$ cat config.mk
export PLATFORM = asap7
export DESIGN_NAME = i2s_rx
export DESIGN_NICKNAME = d
export VERILOG_FILES = /design/src/rtl/i2s_rx.sv
export SDC_FILE = /design/constraint.sdc
export NUM_CORES = 1
export LEC_CHECK = 0
export BUFFER_PORTS_ARGS = -buffer_cell BUFx3_ASAP7_75t_R
export CORE_UTILIZATION = 25
export CORNER = WC
export CTS_CLUSTER_DIAMETER = 15
export DETAILED_ROUTE_END_ITERATION = 7
export GPL_TIMING_DRIVEN = 1
export PLACE_DENSITY_LB_ADDON = 0.05
export SLEW_MARGIN = 20
export SYNTH_ARGS = -nofsm -noshare
export SYNTH_HDL_FRONTEND = slang
export SYNTH_SLANG_ARGS = --single-unit
$ cat constraint.sdc
# times in ps, capacitances in fF
create_clock -name clk -period 525 [get_ports clk]
set_input_delay 26.25 -clock clk [delete_from_list [all_inputs] [get_ports clk]]
set_output_delay 26.25 -clock clk [all_outputs]
set_load 1 [all_outputs]
$ cat src/rtl/i2s_rx.sv
// i2s_rx: oversampled Philips-I2S receiver delivering one stereo pair per frame
module i2s_rx #(
  parameter int SAMPLE_WIDTH = 24
) (
  input  logic                    clk,
  input  logic                    rst_n,
  input  logic                    i_adc_bck,
  input  logic                    i_adc_lrck,
  input  logic                    i_adc_adata,
  output logic [SAMPLE_WIDTH-1:0] o_left,
  output logic [SAMPLE_WIDTH-1:0] o_right,
  output logic                    o_valid,
  output logic                    o_frame_err
);
  localparam int CW = $clog2(SAMPLE_WIDTH + 1);
  logic [2:0] bck_s;
  logic [1:0] lr_s, d_s;
  logic [1:0] ev_q, l_q, d_q;
  logic [SAMPLE_WIDTH-1:0] shreg, left_hold, shreg_sh;
  logic [CW-1:0] bit_cnt, cnt_sh;
  logic left_ok, synced, lrck_prev;
  logic rise, ev, l, d, full, bnd, done, close_l, close_r, short_slot;
  // bck rises are detected one stage behind the synchronizer so lrck/adata sync2 line up with the strobe
  assign rise = bck_s[1] & ~bck_s[2];
  assign ev = ev_q[1];
  assign l = l_q[1];
  assign d = d_q[1];
  // shift/count update, then slot-close decisions evaluated on the post-shift count
  always_comb begin
    full = bit_cnt == CW'(SAMPLE_WIDTH);
    shreg_sh = full ? shreg : {shreg[SAMPLE_WIDTH-2:0], d};
    cnt_sh = full ? bit_cnt : bit_cnt + 1'b1;
    bnd = ev & (l != lrck_prev);
    done = cnt_sh == CW'(SAMPLE_WIDTH);
    close_l = bnd & synced & done & ~lrck_prev;
    close_r = bnd & synced & done & lrck_prev & left_ok;
    short_slot = bnd & synced & ~done;
  end
  // synchronizers plus a two-deep event pipeline that sets the strobe latency
  always_ff @(posedge clk or negedge rst_n) begin
    if (!rst_n) begin
      bck_s <= '0;
      lr_s <= '0;
      d_s <= '0;
      ev_q <= '0;
      l_q <= '0;
      d_q <= '0;
    end else begin
      bck_s <= {bck_s[1:0], i_adc_bck};
      lr_s <= {lr_s[0], i_adc_lrck};
      d_s <= {d_s[0], i_adc_adata};
      ev_q <= {ev_q[0], rise};
      l_q <= {l_q[0], rise ? lr_s[1] : l_q[0]};
      d_q <= {d_q[0], rise ? d_s[1] : d_q[0]};
    end
  end
  // deserializer state and slot bookkeeping
  always_ff @(posedge clk or negedge rst_n) begin
    if (!rst_n) begin
      shreg <= '0;
      bit_cnt <= '0;
      left_hold <= '0;
      left_ok <= 1'b0;
      synced <= 1'b0;
      lrck_prev <= 1'b0;
    end else if (ev) begin
      shreg <= bnd ? '0 : shreg_sh;
      bit_cnt <= bnd ? '0 : cnt_sh;
      synced <= synced | bnd;
      lrck_prev <= l;
      left_hold <= close_l ? shreg_sh : left_hold;
      left_ok <= close_l | (left_ok & ~close_r & ~short_slot);
    end
  end
  // output registers: stereo pair loads only when a right slot completes a good frame
  always_ff @(posedge clk or negedge rst_n) begin
    if (!rst_n) begin
      o_left <= '0;
      o_right <= '0;
      o_valid <= 1'b0;
      o_frame_err <= 1'b0;
    end else begin
      o_valid <= close_r;
      o_frame_err <= short_slot;
      o_left <= close_r ? left_hold : o_left;
      o_right <= close_r ? shreg_sh : o_right;
    end
  end
endmodule

==> impl_results.md <==
* Status: complete, no violations
* Vias in the first global route at 4665
* Required time worst endpoint at 614 ps
* Clock sink total at 119
* IO Count at 55
* Dpl hpwl at 992 um
* # rows at 64
* Initial Util at 25.6%
* Worst setup EP type: flip-flop
* Setup_tns at 0 ps
* Critical hold path startpoint: i_adc_bck
* Via count at 4869
* H-tree depth at 4
* Worst Path Max Fanout at 48
* Ant diodes at 0
* Clock skew at 8.32 ps
* CTS tree: done
* Synth async-reset ratio at 100%
* Hold Path Stages at 5
* Fin crit share at 91.5%
* Synth Instances at 475
* Worst skew pair latency at 123 ps
* RSZ-0062 raised after global routing: false
* Share of layout cells above drive strength 1 at 29.1%
* Final Hold Fails at 0
* Internal power at 0.000270 W
* Worst R2R Start: bit_cnt[3]$_DFFE_PN0P_
* Yosys reg bits at 119
* Relative slew slack at 33.0%
* Final WL at 1.63 mm
* CTS Buffer Depth at 2
* Number of fill cells at 1433
* Worst Setup Start Kind: flip-flop
* Tightest Hold Check Type: in -> reg
* Count of input and output buffers at 54
* Worst vdd ir at 1.67 mV
* Vias/cell at 6.07
* Switching part of the total at 32.0%
* Initial DRC count at 94
* Setup Viol. Count Final at 0
* Routed length per placed instance at 2.04 um
* Pwr Density at 4160 mW/mm2
* Die ar. at 385 um2
* Inserted Clock Buffers at 17
* P&R area growth vs syn at 23.8%
* Reg clk slew, reported paths at 22 ps
* Final min period at 480 ps
* Syn Area/Cell at 0.163 um2
* # nets final at 666
* Placed instance area at 89.5 um2
* Largest net degree at the start of global routing at 66
* Seq pwr share at 35.3%
* R2r worst-path depth at 6
* Static leakage at 1120 nW
* CTS Root Cell: BUFx4
* Worst setup startpoint: bit_cnt[3]$_DFFE_PN0P_
* Clk pwr share at 55.9%
* Final RePlAce weighted congestion at 0.510
* YS warnings at 1
* Worst setup path class: reg -> reg
* Gate power share at 8.7%
* ANT nets after route at 0
* Detailed Routing Iterations Pass 1 at 4
* Area of the core at 303 um2
* Synthesized area at 77.6 um2
* Design Area, Final at 96.0 um2
* Primary FF master, synth: DFFASRHQNx1
* Fmax at 2080 MHz
* Worst-margin pin slew at 214 ps
* Library cells used by synthesis at 24
* Die height at 19.6 um
* First-pass GRT wire length at 2.60 mm
* Number of remaining DRC errors at 0
* Maxcap violations at 0
* Worst EP arrival at 570 ps
* Sequential-to-total area share from yosys stat at 58.2%
* Sw Pwr at 0.000128 W
* Die width at 19.6 um
* GRT Total Usage at 5.38%
* Max-slew violations at 0
* Grt total ovfl at 0
## synth_stat cells, types with 3 or more instances
| cell type | n | area share, % |
|---|---|---|
| AOI21x1 | 50 | 7.5 |
| AND2x2 | 28 | 3.2 |
| AO21x1 | 26 | 2.9 |
| OR4x1 | 3 | 0.39 |
| OR3x1 | 3 | 0.34 |
| NAND2x1 | 32 | 3.6 |
| OA21x2 | 50 | 6.6 |
| AND3x1 | 29 | 3.3 |
| BUFx2 | 19 | 1.8 |
| BUFx6f | 4 | 0.75 |
| INVx1 | 64 | 3.6 |
| DFFASRHQNx1 | 119 | 58 |
| OAI21x1 | 3 | 0.45 |
| NOR2x1 | 4 | 0.45 |
| OAI22x1 | 24 | 4.5 |
| BUFx3 | 9 | 1.0 |
## layout by cell type (no fill, tap or decap)
cell type     count
XOR2x2            1
AND3x1           29
XNOR2x2           1
TIEHIx1         119
NAND2x2           1
AND5x1            1
OAI22x1          24
CKINVDCx5p33      1
DFFASRHQNx1     119
OR2x2             1
OA21x2           50
NAND2x1          32
AO211x2           1
INVx4             4
INVx5             3
INVx6             1
BUFx4             1
INVx3             4
BUFx2            17
BUFx3            57
AND2x2           28
OR4x1             3
BUFx5             3
BUFx6f            3
AO21x1           26
INVx1            64
OAI21x1           3
OR3x1             3
BUFx10           16
NOR2x1            4
BUFx8             3
AOI21x1          50
AOI211x1          1
## worst paths after layout
kind | end | slack (ps)
setup reg to reg | o_right[4]$_DFFE_PN0P_ | 45
hold / removal | bck_s[0]$_DFF_PN0_ | 7
max in group asynchronous | bck_s[0]$_DFF_PN0_ | 432
setup / recovery | o_right[4]$_DFFE_PN0P_ | 45
hold reg to reg | d_s[1]$_DFF_PN0_ | 60
min in group asynchronous | o_valid$_DFF_PN0_ | 9
## power groups by stage
stage / Clock, W / Sequential (W) / Combinational, W
2_1_floorplan: 0 / 0.000142 / 0.0000274
6_report: 0.000223 / 0.000141 / 0.0000348
3_5_place_dp: 0 / 0.000144 / 0.0000331
4_1_cts: 0.000228 / 0.000141 / 0.0000350
3_3_place_gp: 0 / 0.000144 / 0.0000331
5_1_grt: 0.000234 / 0.000142 / 0.0000377
## cells by family (layout without fill, tap and decap cells)
family,after synthesis,after routing,synth area share (%)
DFF,119,119,58.2
other,1,119,0.0564
and+or+nand+nor,102,102,11.7
buffers and inverters,96,177,7.16
xor gates and xnor gates,2,2,0.414
AOI/OAI and AO/OA,155,155,22.5
## area by class of cell
cell class	count	area, um2	share of cell area [%]
timing repair buffer	81	7.19	7.49
multi-input combinational	259	26.8	28.0
inverter	64	2.80	2.92
sequential	119	45.1	47.0
tie	119	5.21	5.42
tap	128	3.73	3.89
clock buffer	19	3.72	3.87
clock inverter	13	1.39	1.44
## what timing repair did
item / in CTS / in global routing
setup buffers: 0 / 0
hold buffers: 16 / 1
endpoints found under the hold margin: 68 / 1
## routing by layer
| metal | wire [um] | vias up | GRT usage [%] | share of wire [%] |
|---|---|---|---|---|
| M1 | - | 1814 | - | - |
| M2 | 750 | 2873 | 13.2 | 46 |
| M3 | 780 | 137 | 10.3 | 48 |
| M4 | 69 | 45 | 1.59 | 4.2 |
| M5 | 34 | 0 | 1.33 | 2.1 |
| M6 | 0 | 0 | 0 | 0 |
| M7 | 0 | - | 0 | 0 |
## sequential cells by signal (all words and copies together) (netlist names)
register / cells
d_s: 2
l_q: 2
synced: 1
o_frame_err: 1
d_q: 2
left_hold: 24
bck_s: 3
bit_cnt: 5
shreg: 24
o_valid: 1
o_right: 24
left_ok: 1
lrck_prev: 1
lr_s: 2
ev_q: 2
o_left: 24
## per-stage QoR
stage	std cells	utilization [%]	total power [W]	setup slack, ps	hold WS (ps)
final	802	31.6	0.000399	44.9	7.17
after global routing	802	31.6	0.000414	35.3	0.193
after CTS	801	31.6	0.000405	55.4	0.518
after detailed placement	753	29.5	0.000177	62.4	31.0
after global placement	753	29.5	0.000177	66.1	31.1
after floorplan	593	-	0.000169	110	-2.00
## critical path, cell delays in order (launching register included)
cell and delay, ps:
DFFASRHQNx1 108, INVx1 36, OR4x1 75, AOI211x1 37
BUFx5 84, AO21x1 51, OA21x2 33
Power figures use the tool's default switching activity.
